**src/rtl/pmc_shift_sequencer.sv**
```systemverilog
// pmc_shift_sequencer: generates the shA/clkSh waveform that moves one
// SHIFT_LEN-bit word through the pixel-matrix shift path, then pulses done.
// Optional acquisition gate phase before the shift: define PMC_SEQ_GATE_EN.
module pmc_shift_sequencer #(
   parameter  int SHIFT_LEN = 16,
   parameter  int DIV_W     = 8,
   localparam int CNT_W     = $clog2(SHIFT_LEN + 1)
) (
   input  logic             clk,
   input  logic             rst,
   input  logic             start,
   input  logic             abort,
   input  logic [DIV_W-1:0] cfg_div,
   input  logic [3:0]       cfg_setup,
`ifdef PMC_SEQ_GATE_EN
   input  logic [15:0]      cfg_gate,
   output logic             gate,
`endif
   output logic             busy,
   output logic             done,
   output logic             shA,
   output logic             clkSh,
   output logic [CNT_W-1:0] bit_cnt
);

   // Phase counter must hold the longest latched phase length.
`ifdef PMC_SEQ_GATE_EN
   localparam int PW = (DIV_W > 16) ? DIV_W : 16;
`else
   localparam int PW = (DIV_W > 4) ? DIV_W : 4;
`endif

   typedef enum logic [2:0] {
      ST_IDLE  = 3'd0,
`ifdef PMC_SEQ_GATE_EN
      ST_GATE  = 3'd1,
`endif
      ST_SETUP = 3'd2,
      ST_SHIFT = 3'd3,
      ST_HOLD  = 3'd4,
      ST_DONE  = 3'd5
   } state_t;

   state_t           state_r, state_nxt_s;
   logic [PW-1:0]    cnt_r, cnt_nxt_s;
   logic [PW-1:0]    div_r, setup_r;
`ifdef PMC_SEQ_GATE_EN
   logic [PW-1:0]    gate_len_r;
   logic             gate_r;
`endif
   logic             clk_sh_r, clk_sh_nxt_s;
   logic [CNT_W-1:0] bit_cnt_r, bit_cnt_nxt_s;
   logic             latch_s;
   logic             busy_r, done_r, sha_r;

   // Next-state, phase counter, shift clock and pulse counter.
   always_comb begin
      state_nxt_s   = state_r;
      cnt_nxt_s     = cnt_r;
      clk_sh_nxt_s  = clk_sh_r;
      bit_cnt_nxt_s = bit_cnt_r;
      latch_s       = 1'b0;
      if ((state_r != ST_IDLE) && abort) begin
         // Abort drops everything except the pulse count reached so far.
         state_nxt_s  = ST_IDLE;
         cnt_nxt_s    = '0;
         clk_sh_nxt_s = 1'b0;
      end else begin
         case (state_r)
            ST_IDLE: begin
               clk_sh_nxt_s = 1'b0;
               if (start && !abort) begin
                  latch_s       = 1'b1;
                  bit_cnt_nxt_s = '0;
                  cnt_nxt_s     = '0;
`ifdef PMC_SEQ_GATE_EN
                  state_nxt_s   = ST_GATE;
`else
                  state_nxt_s   = ST_SETUP;
`endif
               end else begin
                  state_nxt_s = ST_IDLE;
               end
            end
`ifdef PMC_SEQ_GATE_EN
            ST_GATE: begin
               if (cnt_r == gate_len_r) begin
                  cnt_nxt_s   = '0;
                  state_nxt_s = ST_SETUP;
               end else begin
                  cnt_nxt_s = cnt_r + PW'(1);
               end
            end
`endif
            ST_SETUP: begin
               if (cnt_r == setup_r) begin
                  cnt_nxt_s    = '0;
                  clk_sh_nxt_s = 1'b1;
                  state_nxt_s  = ST_SHIFT;
               end else begin
                  cnt_nxt_s = cnt_r + PW'(1);
               end
            end
            ST_SHIFT: begin
               if (cnt_r == div_r) begin
                  cnt_nxt_s = '0;
                  if (clk_sh_r) begin
                     // Falling edge completes a pulse.
                     clk_sh_nxt_s  = 1'b0;
                     bit_cnt_nxt_s = bit_cnt_r + CNT_W'(1);
                  end else if (bit_cnt_r == CNT_W'(SHIFT_LEN)) begin
                     state_nxt_s = ST_HOLD;
                  end else begin
                     clk_sh_nxt_s = 1'b1;
                  end
               end else begin
                  cnt_nxt_s = cnt_r + PW'(1);
               end
            end
            ST_HOLD: begin
               if (cnt_r == div_r) begin
                  cnt_nxt_s   = '0;
                  state_nxt_s = ST_DONE;
               end else begin
                  cnt_nxt_s = cnt_r + PW'(1);
               end
            end
            ST_DONE: begin
               state_nxt_s = ST_IDLE;
            end
            default: begin
               state_nxt_s  = ST_IDLE;
               cnt_nxt_s    = '0;
               clk_sh_nxt_s = 1'b0;
            end
         endcase
      end
   end

   // State, counters and outputs, all decoded from the next state so every output is a flop.
   always_ff @(posedge clk) begin
      if (rst) begin
         state_r   <= ST_IDLE;
         cnt_r     <= '0;
         clk_sh_r  <= 1'b0;
         bit_cnt_r <= '0;
         busy_r    <= 1'b0;
         done_r    <= 1'b0;
         sha_r     <= 1'b0;
`ifdef PMC_SEQ_GATE_EN
         gate_r    <= 1'b0;
`endif
      end else begin
         state_r   <= state_nxt_s;
         cnt_r     <= cnt_nxt_s;
         clk_sh_r  <= clk_sh_nxt_s;
         bit_cnt_r <= bit_cnt_nxt_s;
         busy_r    <= (state_nxt_s != ST_IDLE);
         done_r    <= (state_nxt_s == ST_DONE);
         sha_r     <= (state_nxt_s == ST_SETUP) || (state_nxt_s == ST_SHIFT) ||
                      (state_nxt_s == ST_HOLD);
`ifdef PMC_SEQ_GATE_EN
         gate_r    <= (state_nxt_s == ST_GATE);
`endif
      end
   end

   // Configuration snapshot taken when a start is accepted.
   always_ff @(posedge clk) begin
      if (rst) begin
         div_r      <= '0;
         setup_r    <= '0;
`ifdef PMC_SEQ_GATE_EN
         gate_len_r <= '0;
`endif
      end else if (latch_s) begin
         div_r      <= PW'(cfg_div);
         setup_r    <= PW'(cfg_setup);
`ifdef PMC_SEQ_GATE_EN
         gate_len_r <= PW'(cfg_gate);
`endif
      end
   end

   assign busy    = busy_r;
   assign done    = done_r;
   assign shA     = sha_r;
   assign clkSh   = clk_sh_r;
   assign bit_cnt = bit_cnt_r;
`ifdef PMC_SEQ_GATE_EN
   assign gate    = gate_r;
`endif

endmodule

```
**config.mk**
```make
export PLATFORM = asap7
export DESIGN_NAME = pmc_shift_sequencer
export DESIGN_NICKNAME = d
export VERILOG_FILES = /design/src/rtl/pmc_shift_sequencer.sv
export SDC_FILE = /design/constraint.sdc
export NUM_CORES = 1
export LEC_CHECK = 0
export BUFFER_PORTS_ARGS = -buffer_cell BUFx2_ASAP7_75t_R
export CAP_MARGIN = 0
export CORE_UTILIZATION = 36
export CORNER = WC
export DETAILED_ROUTE_END_ITERATION = 7
export PLACE_DENSITY = 0.6
export SETUP_SLACK_MARGIN = 2.0
export SLEW_MARGIN = 10
export SYNTH_ARGS = -nofsm -noshare
export SYNTH_HDL_FRONTEND = slang
export SYNTH_SLANG_ARGS = --single-unit
```
**constraint.sdc**
```tcl
# times in ps, capacitances in fF
create_clock -name clk -period 420 [get_ports clk]
set_clock_uncertainty 10 [all_clocks]
set_input_delay 21 -clock clk [delete_from_list [all_inputs] [get_ports clk]]
set_output_delay 21 -clock clk [all_outputs]
set_load 2 [all_outputs]
```
==> Yosys cells after proc, flatten, opt, wreduce, memory -nomap -nowiden <==
Cells that the tools add are included.
{ "word_totals": {"ff_bits": 32, "latch_bits": 0, "ramBits": 0, "mem_bits_ro": 0, "in_bits": 16, "word_cells": 68, "memories": 0} }
{ "classes": {"add_sub_neg": 2, "mul": 0, "div": 0, "magnitude_cmp": 0, "eq_ne": 15, "shifts": 0, "mux": 24, "bitwise": 3, "reduce_logical": 15} }
{ "op_table": {"columns": ["cell", "count"], "rows": [
  ["$pmux W8 S4", 1],
  ["$mux W8", 3],
  ["$mux W3", 6],
  ["$mux W5", 3],
  ["$eq A3 B2 Y1 const B", 4],
  ["$eq A3 B3 Y1 const B", 4],
  ["$pmux W3 S4", 1],
  ["$pmux W5 S2", 1],
  ["$add A8 B1 Y8 const B", 1],
  ["$eq A8 B4 Y1", 1],
  ["$eq A8 B8 Y1", 1],
  ["$ne A2 B2 Y1 const B", 4],
  ["$mux W1", 7],
  ["$reduce_bool A3 Y1", 2],
  ["$reduce_or A2 Y1", 3],
  ["$add A5 B1 Y5 const B", 1],
  ["$eq A5 B5 Y1 const B", 1],
  ["$reduce_and A5 Y1", 1],
  ["$logic_not A3 Y1", 1],
  ["$not A1 Y1", 3],
  ["$pmux W1 S3", 1],
  ["$reduce_and A3 Y1", 1],
  ["$logic_and A1 B1 Y1", 2],
  ["$logic_or A1 B1 Y1", 2],
  ["other kinds (4)", 4]
]} }

==> Logic depth before layout (Yosys ltp) <==
Gate-level depths: netlist of the first run.
{ "logic_depth": {"word_depth": 9, "ltp_mapped": 8, "mapped_depth_nobuf": 6} }

==> Least setup slack after synthesis of the first run <==
Ideal clock, no wire load.
{ "synth_path": {"path_type": "register -> register", "startpoint": "reg state_r[2]", "endpoint": "reg cnt_r[4]", "t_arrival_ps": 397.0, "t_required_ps": 381.9, "path_slack_ps": -15.1, "path_stages_with_launch": 6, "n_path_buf": 0, "period_less_slack_ps": 435.1, "path_cell_list": "DFFHQNx1 OA211x2 OA21x2 OR5x1 XOR2x2 AND2x2"} }
{ "synth_between": {"elab_chain_len": 3} }
{ "synth_lines": {"columns": ["element", "line", "source"], "rows": [
  ["start, declared", "44", "state_t state_r, state_nxt_s;"],
  ["start signal, assigned", "154", "state_r <= state_nxt_s;"],
  ["$eq A3 B3 Y1, or another cell as far along", "69", "case (state_r)"],
  ["$reduce_or A2 Y1 (no source line), or another cell as far along", null, null],
  ["$pmux W8 S4, or another cell as far along", "69", null],
  ["end signal, assigned", "155", "cnt_r <= cnt_nxt_s;"],
  ["end, declared", "45", "logic [PW-1:0] cnt_r, cnt_nxt_s;"]
]} }
Several ways; a longest one is shown, not always the timed one.
A chain may end at the register's enable or synchronous reset.

==> Worst setup path in the final report of the first run <==
{ "layout_path": {"startpoint": "reg state_r[0]", "endpoint": "reg bit_cnt_r[3] (netlist: bit_cnt[3])"} }
{ "layout_between": {"elab_chain_len": 4} }
{ "layout_lines": {"columns": ["element", "line", "source"], "rows": [
  ["branches (longest 4 deep; another with $reduce_and A5 Y1)", null, null],
  ["end signal, assigned", "157", "bit_cnt_r <= bit_cnt_nxt_s;"],
  ["end, declared", "52", "logic [CNT_W-1:0] bit_cnt_r, bit_cnt_nxt_s;"]
]} }
Parallel ways; which one is timed is not known.

==> key figures, run 1 <==
Run status
  – Run status: complete, no violations

Routing
  – Pre-antenna DRT Iters: 3
  – Vias/cell: 5.74
  – Initial DRC Count: 52
  – Routed Antenna Nets: 0
  – Vias after detailed routing: 1785
  – WL/cell: 1.39 µm
  – Detailed Route WL: 431 µm
  – DRC: 0

Global route
  – Grt ovf: 0
  – First-pass GRT wire length: 698 µm
  – Vias in the first global route: 1646
  – GRT Util Overall: 4.97%
  – Pin count of the biggest net entering global routing: 22

Cells and area
  – ANT cells: 0
  – Area Growth Syn to Fin: 23.6%
  – Layout cell share with drive strength beyond 1: 51.0%
  – Final instance area: 30.9 µm²
  – Nets: 266

STA
  – WHS: 5.49 ps
  – Fmax: 2.43 GHz
  – RSZ-0062 raised after global routing: true
  – Setup violators final: 0
  – Final Hold Vio Count: 0
  – Worst-margin pin slew: 141 ps
  – Max_slew headroom: 56.0%
  – Slew Viols, Final: 0
  – Min cycle time layout: 411 ps
  – Final Cycle Share: 97.9%
  – Final WS setup: 8.73 ps

Setup path
  – CP arrival: 458 ps
  – CP max stage cell: DFFHQNx1
  – Startpoint Class: flip-flop
  – Critical Path End Type: flip-flop
  – CP max stage delay: 100 ps
  – Crit Path Category: reg -> reg
  – CP max FO: 5
  – CP cell instances: BUFx2, OR3x1, AO21x2, NAND2x1, OR5x1, AND3x2
  – Required time worst endpoint: 466 ps
  – R2R Setup Slk: 9 ps

CTS
  – CTS tree: built
  – Worst-path clk slew: 48 ps
  – Clock Path Buffers: 2
  – Root Driver: BUFx2
  – Num CTS Buffers: 5
  – H-tree depth: 2
  – CTS sink count: 32
  – Clock Latency Late Sink: 76 ps

Yosys
  – Synth area leaders: DFFHQNx1, OA211x2, XNOR2x2
  – Synthesis-stage register bit count: 32
  – Most common cell in the netlist: DFFHQNx1
  – Mean Syn Cell Area: 0.131 µm²
  – Cell taking the most area after synthesis: DFFHQNx1
  – Sequential area share after synthesis: 37.4%
  – Cell variety after synth: 30
  – Post-synth top cells: DFFHQNx1, INVx1, NAND2x1, OA211x2, AND3x1
  – Mapped cell area: 25.0 µm²
  – Synth Instances: 191
  – Primary FF master, synth: DFFHQNx1
  – Async S/R FF share, synth: 0%
  – YS warnings: 1
  – Mapped Nets: 207
  – Synth top area share: 37.4%

Power
  – Logic pwr share: 22.1%
  – PwrDens: 5010 mW/mm²
  – Leakage: 398 nW
  – Switching pwr: 0.0421 mW
  – Seq pwr share: 51.0%
  – Clock network power share: 26.9%
  – Internal power: 0.112 mW
  – Worst vdd ir: 0.00166 V
  – Switching part of the total: 27.2%

Placed design
  – Post-DP HPWL: 323 µm
  – DP Worst Slack: 9.99 ps
  – Area after DPL: 28.1 µm²
  – Buffers on Ports: 24
  – Routability cong.: 0.544

Worst hold path
  – HP Class: in -> reg

Floorplan
  – Die W: 10.3 µm
  – Ports: 25
  – Die area: 107 µm²
  – Core Area: 66.9 µm²
  – Initial Utilization: 37.3%
  – Die Ht: 10.3 µm
  – Cell Rows: 30

Job
  – # Max-Cap Violations: 0
[placed cells by master (no fill, tap or decap), types with 2 or more instances in the layout]
master,Yosys,routed
AND2x2,8,8
AND3x1,15,14
AND3x2,1,2
AND4x1,4,4
AO21x1,3,3
AOI21x1,2,2
BUFx2,7,73
BUFx3,7,2
BUFx4f,1,2
DFFHQNx1,32,32
INVx1,18,18
INVx2,2,2
NAND2x1,17,17
NOR2x1,4,4
OA211x2,17,17
OA21x2,3,3
OAI21x1,8,8
OR3x1,10,10
OR4x1,4,4
OR5x1,2,2
XNOR2x1,3,3
XNOR2x2,10,10
XOR2x2,3,3
[final cells by class]
type / count / area (µm²)
flip-flops and latches: 32 / 9.33
fillers: 360 / 36.1
inverters: 20 / 0.904
well taps: 60 / 1.75
clock inverters: 1 / 0.0729
clock buffers: 7 / 0.598
repair buffers: 71 / 5.28
multi-input cells: 120 / 12.9
[power by group through the flow]
stage | Combinational, mW | Clock, mW | Sequential [mW]
2_1_floorplan | 0.0290 | 0 | 0.0816
3_3_place_gp | 0.0303 | 0 | 0.0822
3_5_place_dp | 0.0305 | 0 | 0.0822
4_1_cts | 0.0323 | 0.0418 | 0.0792
5_1_grt | 0.0359 | 0.0447 | 0.0792
6_report | 0.0343 | 0.0416 | 0.0790
[kinds of logic after synthesis]
logic type	share of synthesized area, %
buffers and inverters	10.9
xor gates and xnor gates	10.4
and+or+nand+nor	24.9
DFF	37.4
AOI/OAI and AO/OA	16.3
[metal layers]
metal / global-route usage, % / routed length, µm
M7: 0 / 0
M6: 0 / 0
M5: 1.44 / 10
M4: 1.98 / 29
M3: 9.52 / 201
M2: 11.2 / 190
[final timing paths]
path	from	to	cells past startpoint
worst max register to register	state_r[0]	bit_cnt[3]	6
worst max-delay path	state_r[0]	bit_cnt[3]	6
worst min-delay path	cfg_setup[0]	setup_r[0]	3
worst min register to register	bit_cnt[4]	bit_cnt[4]	2
[state kept, by name (all words and copies together) (netlist names)]
signal and flops:
cnt_r 8, div_r 8, bit_cnt 5, setup_r 4, state_r 3, busy 1
clkSh 1, done 1, shA 1
[critical path, delay by kind of cell (launching register included)]
| kind | cells | cell delay [ps] |
|---|---|---|
| flops | 1 | 100 |
| simple gates | 4 | 183 |
| buf+inv | 1 | 47 |
| compound gates | 1 | 53 |
[through the flow]
step	total power, mW	instances	utilization, %	setup TNS (ps)
6_report	0.155	311	46.1	0
5_1_grt	0.160	311	46.1	-1.30
3_3_place_gp	0.113	275	42.0	0
4_1_cts	0.153	297	44.6	0
3_5_place_dp	0.113	275	42.0	0
2_1_floorplan	0.111	191	-	-19.2
[repair_timing]
item | in CTS | in global routing
setup endpoints to repair | 0 | 15
resized for setup | 0 | 2
hold buffers | 14 | 11
hold endpoints to repair | 16 | 11
setup buffers | 0 | 3
Power figures use the tool's default switching activity.
==> run 2: changes to the inputs <==
--- a/config.mk
+++ b/config.mk
@@ -6,11 +6,12 @@
 export NUM_CORES = 1
 export LEC_CHECK = 0
 export BUFFER_PORTS_ARGS = -buffer_cell BUFx2_ASAP7_75t_R
-export CAP_MARGIN = 0
+export CAP_MARGIN = 20
 export CORE_UTILIZATION = 36
 export CORNER = WC
 export DETAILED_ROUTE_END_ITERATION = 7
 export PLACE_DENSITY = 0.6
+export REMOVE_ABC_BUFFERS = 1
 export SETUP_SLACK_MARGIN = 2.0
 export SLEW_MARGIN = 10
 export SYNTH_ARGS = -nofsm -noshare
==> key figures, run 2 (synthesis results as in run 1) <==
Setup path
  – Critical Path End Type: flip-flop (unchanged)
  – Startpoint Class: flip-flop (unchanged)
  – CP max FO: 5 (unchanged)
  – CP arrival: 457 ps (was 458 ps)
  – Crit Path Category: reg -> reg (unchanged)
  – Required time worst endpoint: 466 ps (about the same)

STA
  – Fmax: 2.43 GHz (about the same)
  – Setup violators final: 0 (unchanged)
  – RSZ-0062 raised after global routing: true (unchanged)
  – Final Hold Vio Count: 0 (unchanged)
  – Final WS setup: 8.84 ps (was 8.73 ps)
  – Min cycle time layout: 411 ps (about the same)
  – Slew Viols, Final: 0 (unchanged)
  – Final Cycle Share: 97.9% (about the same)
  – Max_slew headroom: 54.5% (was 56.0%)
  – WHS: 5.30 ps (was 5.49 ps)
  – Worst-margin pin slew: 146 ps (was 141 ps)

Run status
  – Run status: complete, no violations (unchanged)

Global route
  – Vias in the first global route: 1617 (was 1646)
  – Grt ovf: 0 (unchanged)
  – First-pass GRT wire length: 677 µm (was 698 µm)
  – Pin count of the biggest net entering global routing: 19 (was 22)
  – GRT Util Overall: 4.88% (was 4.97%)

Floorplan
  – Core Area: 66.9 µm² (unchanged)
  – Die W: 10.3 µm (unchanged)
  – Die area: 107 µm² (unchanged)
  – Initial Utilization: 37.3% (unchanged)
  – Ports: 25 (unchanged)
  – Die Ht: 10.3 µm (unchanged)
  – Cell Rows: 30 (unchanged)

Cells and area
  – Commonest non-fill, non-tap cell in the layout: BUFx2 (unchanged)
  – Area Growth Syn to Fin: 22.2% (was 23.6%)
  – Finished Layout Cells: 304 (was 311)
  – Final instance area: 30.5 µm² (was 30.9 µm²)
  – Fillers: 360 (unchanged)
  – Most frequent cells in the layout: BUFx2, DFFHQNx1, INVx1, OA211x2, NAND2x1 (was BUFx2, DFFHQNx1, INVx1)
  – Area of the multi-input gates: 12.9 µm² (unchanged)
  – ANT cells: 0 (unchanged)
  – Final core utilization: 45.6% (was 46.1%)
  – Register area: 9.33 µm² (unchanged)
  – Nets: 260 (was 266)
  – Layout cell share with drive strength beyond 1: 50.0% (was 51.0%)

Power
  – Leakage: 398 nW (about the same)
  – PwrDens: 4980 mW/mm² (was 5010 mW/mm²)
  – Seq pwr share: 51.9% (was 51.0%)
  – Logic pwr share: 22.3% (was 22.1%)
  – Clock network power share: 25.8% (was 26.9%)
  – Internal power: 0.111 mW (was 0.112 mW)
  – Switching part of the total: 26.6% (was 27.2%)
  – Switching pwr: 0.0405 mW (was 0.0421 mW)
  – Worst vdd ir: 0.00105 V (was 0.00166 V)

Routing
  – Detailed Route WL: 424 µm (was 431 µm)
  – Routed Antenna Nets: 0 (unchanged)
  – Pre-antenna DRT Iters: 2 (was 3)
  – Vias after detailed routing: 1767 (was 1785)
  – Vias/cell: 5.81 (was 5.74)
  – DRC: 0 (unchanged)
  – Initial DRC Count: 27 (was 52)
  – WL/cell: 1.39 µm (about the same)

CTS
  – H-tree depth: 2 (unchanged)
  – Clock Path Buffers: 2 (unchanged)
  – CTS sink count: 32 (unchanged)
  – Worst-path clk slew: 46 ps (was 48 ps)
  – Root Driver: BUFx2 (unchanged)
  – Num CTS Buffers: 5 (unchanged)
  – CTS tree: built (unchanged)
  – Clock Latency Late Sink: 75 ps (was 76 ps)

Placed design
  – Routability cong.: 0.533 (was 0.544)
  – DP Worst Slack: 8.98 ps (was 9.99 ps)
  – Area after DPL: 28.0 µm² (was 28.1 µm²)
  – Number of cells after detailed placement: 273 (was 275)
  – Buffers on Ports: 24 (unchanged)
  – Post-DP HPWL: 312 µm (was 323 µm)

Job
  – # Max-Cap Violations: 0 (unchanged)

Worst hold path
  – HP Class: in -> reg (unchanged)
==> run 2: path summary, 6_finish.rpt <==
check	to	from	slack (ps)	cells after the start
worst min register to register	bit_cnt[4]	bit_cnt[4]	97	2
worst min-delay path	setup_r[1]	cfg_setup[1]	5	3
worst max register to register	bit_cnt[3]	state_r[1]	9	7
worst max-delay path	bit_cnt[3]	state_r[1]	9	7
==> run 2: per-layer routing <==
metal,vias up,track usage (%),wire length (µm)
M7,-,0,0
M3,76,8.92,191
M1,741,-,-
M5,0,2.14,16
M2,933,10.9,191
M6,0,0,0
M4,17,1.87,24
==> run 2: final cells by class <==
cell class                 count  share of cell area, %
clock buffer                   7                   1.96
sequential                    32                   30.6
timing repair buffer          65                   16.4
inverter                      20                   3.01
multi-input combinational    120                   42.4
tap                           60                   5.73
==> run 2: worst max-delay path, stage by stage (launching register included) <==
cell	delay, ps
DFFHQNx1	110
BUFx3	45
OR3x1	44
INVx1	14
OA211x2	44
AND4x1	55
AO21x1	31
AND3x2	40
==> run 2: stage by stage <==
step,power [mW],TNS [ps]
finish,0.152,0
global route,0.157,-1.28
CTS,0.151,0
detailed placement,0.113,0
global placement,0.113,0
floorplan,0.106,-499
==> run 2: repair_timing <==
item	in CTS	in global routing
hold buffers	14	5
gates resized for setup	0	4
setup endpoints to repair	0	15
setup buffers	0	4
hold endpoints to repair	16	5
==> run 2: power by group through the flow <==
stage | combinational [mW] | clock (mW) | sequential (mW)
6_report | 0.0339 | 0.0393 | 0.0790
5_1_grt | 0.0356 | 0.0421 | 0.0792
4_1_cts | 0.0322 | 0.0400 | 0.0791
3_5_place_dp | 0.0304 | 0 | 0.0821
3_3_place_gp | 0.0304 | 0 | 0.0822
2_1_floorplan | 0.0233 | 0 | 0.0824
==> run 3: changes to the inputs <==
--- a/config.mk
+++ b/config.mk
@@ -7,10 +7,12 @@
 export LEC_CHECK = 0
 export BUFFER_PORTS_ARGS = -buffer_cell BUFx2_ASAP7_75t_R
 export CAP_MARGIN = 20
-export CORE_UTILIZATION = 36
+export CELL_PAD_IN_SITES_DETAIL_PLACEMENT = 2
+export CELL_PAD_IN_SITES_GLOBAL_PLACEMENT = 2
+export CORE_UTILIZATION = 34
 export CORNER = WC
 export DETAILED_ROUTE_END_ITERATION = 7
-export PLACE_DENSITY = 0.6
+export PLACE_DENSITY = 0.79
 export REMOVE_ABC_BUFFERS = 1
 export SETUP_SLACK_MARGIN = 2.0
 export SLEW_MARGIN = 10
==> key figures, run 3 (synthesis results as in run 1) <==
STA
  – RSZ-0062 raised after global routing: true (unchanged)
  – Final WS setup: 8.05 ps (was 8.84 ps)
  – Final Cycle Share: 98.1% (was 97.9%)
  – Setup violators final: 0 (unchanged)
  – Setup TNS: 0 ps (unchanged)
  – Final Hold Vio Count: 0 (unchanged)
  – Fmax: 2.43 GHz (about the same)
  – Min cycle time layout: 412 ps (was 411 ps)
  – Worst-margin pin slew: 153 ps (was 146 ps)
  – Max_slew headroom: 52.1% (was 54.5%)
  – Slew Viols, Final: 0 (unchanged)

Power
  – Worst vdd ir: 0.00158 V (was 0.00105 V)
  – PwrDens: 5500 mW/mm² (was 4980 mW/mm²)
  – Leakage: 429 nW (was 398 nW)

Placed design
  – Post-DP HPWL: 383 µm (was 312 µm)
  – Area after DPL: 28.5 µm² (was 28.0 µm²)
  – Routability cong.: 0.512 (was 0.533)
  – Number of cells after detailed placement: 279 (was 273)
  – DP Worst Slack: 8.13 ps (was 8.98 ps)
  – Buffers on Ports: 24 (unchanged)

Global route
  – Vias in the first global route: 1889 (was 1617)
  – First-pass GRT wire length: 841 µm (was 677 µm)
  – Grt ovf: 0 (unchanged)
  – GRT Util Overall: 5.92% (was 4.88%)
  – Pin count of the biggest net entering global routing: 17 (was 19)

Setup path
  – CP max stage cell: DFFHQNx1 (unchanged)
  – Critical Path End Type: flip-flop (unchanged)
  – CP max stage delay: 100 ps (was 110 ps)
  – Startpoint Class: flip-flop (unchanged)
  – CP cell instances: BUFx2, OR3x1, INVx1, OA211x2, AND4x1, AO21x1, AND3x2 (was BUFx3, OR3x1, INVx1, OA211x2, AND4x1, AO21x1, AND3x2)
  – Required time worst endpoint: 467 ps (was 466 ps)
  – Bufs and invs on worst path: 2 (unchanged)
  – CP arrival: 459 ps (was 457 ps)
  – Top cell family by delay on the critical path: simple AND/OR/NAND/NOR gates (unchanged)
  – Crit Path Category: reg -> reg (unchanged)
  – CP max FO: 4 (was 5)

CTS
  – H-tree depth: 2 (unchanged)
  – Clock Path Buffers: 2 (unchanged)
  – Worst-path clk slew: 50 ps (was 46 ps)
  – Clock Latency Late Sink: 78 ps (was 75 ps)
  – CTS tree: built (unchanged)
  – CTS sink count: 32 (unchanged)
  – Num CTS Buffers: 5 (unchanged)
  – Root Driver: BUFx2 (unchanged)

Cells and area
  – Final instance area: 32.3 µm² (was 30.5 µm²)
  – Commonest non-fill, non-tap cell in the layout: BUFx2 (unchanged)
  – Register area: 9.33 µm² (unchanged)
  – ANT cells: 0 (unchanged)
  – Finished Layout Cells: 323 (was 304)
  – Area of the multi-input gates: 13.0 µm² (was 12.9 µm²)
  – Fillers: 482 (was 360)
  – Nets: 276 (was 260)
  – Layout cell share with drive strength beyond 1: 52.9% (was 50.0%)
  – Area Growth Syn to Fin: 29.2% (was 22.2%)
  – Most frequent cells in the layout: BUFx2, DFFHQNx1, INVx1 (was BUFx2, DFFHQNx1, INVx1, OA211x2, NAND2x1)

Floorplan
  – Die area: 112 µm² (was 107 µm²)
  – Core Area: 71.4 µm² (was 66.9 µm²)
  – Die Ht: 10.6 µm (was 10.3 µm)
  – Cell Rows: 31 (was 30)
  – Initial Utilization: 35.0% (was 37.3%)
  – Die W: 10.6 µm (was 10.3 µm)
  – Ports: 25 (unchanged)

Routing
  – Vias/cell: 5.72 (was 5.81)
  – Detailed Route WL: 519 µm (was 424 µm)
  – Pre-antenna DRT Iters: 2 (unchanged)
  – DRC: 0 (unchanged)
  – WL/cell: 1.61 µm (was 1.39 µm)
  – Vias after detailed routing: 1849 (was 1767)
  – Initial DRC Count: 29 (was 27)
  – Routed Antenna Nets: 0 (unchanged)

Run status
  – Run status: complete, no violations (unchanged)

Job
  – # Max-Cap Violations: 0 (unchanged)

Worst hold path
  – HP Class: in -> reg (unchanged)
-- run 3: what timing repair did --
action | CTS | global route
gates resized for setup | 0 | 3
setup buffers | 1 | 9
pin swaps | 0 | 10
endpoints found under the hold margin | 16 | 5
endpoints found under the setup margin | 1 | 18
hold buffers | 21 | 5
-- run 3: metrics by stage --
| stage | total power [mW] | hold slack, ps | util [%] |
|---|---|---|---|
| floorplan | 0.106 | 28.2 | - |
| global placement | 0.113 | 66.8 | 39.9 |
| detailed placement | 0.113 | 67.2 | 39.9 |
| CTS | 0.176 | 0.307 | 43.6 |
| global route | 0.183 | 2.15 | 45.2 |
| finish | 0.178 | 2.73 | 45.2 |
-- run 3: layer usage --
| metal | vias to the layer above | routed length, µm | global-route usage (%) |
|---|---|---|---|
| M1 | 775 | - | - |
| M2 | 1007 | 214 | 12.3 |
| M3 | 52 | 266 | 12.6 |
| M4 | 15 | 24 | 2.08 |
| M5 | 0 | 14 | 1.67 |
| M6 | 0 | 0 | 0 |
| M7 | - | 0 | 0 |
-- run 3: report_power, final --
part | switching (mW) | internal (mW)
Clock | 0.0259 | 0.0368
Sequential | 0.00300 | 0.0757
Combinational | 0.0151 | 0.0207
Total | 0.0440 | 0.133
-- run 3: path summary, 6_finish.rpt --
path / cells after the start / startpoint / end / slack [ps]
worst max-delay path: 7 / state_r[0] / bit_cnt[3] / 8
worst min register to register: 2 / setup_r[2] / setup_r[2] / 118
worst min-delay path: 4 / abort / done / 3
worst max register to register: 7 / state_r[0] / bit_cnt[3] / 8
-- run 3: final cells by class --
type                    count  share of cell area, %
repair buffers             81                   19.2
well taps                  62                   5.60
multi-input cells         120                   40.2
clock buffers               7                   3.12
clock inverters             1                  0.226
flip-flops and latches     32                   28.9
inverters                  20                   2.80
-- run 3: worst register-to-register path: stages (launching register included) --
cell,delay (ps)
DFFHQNx1,100
BUFx2,42
OR3x1,46
INVx1,14
OA211x2,50
AND4x1,59
AO21x1,32
AND3x2,40
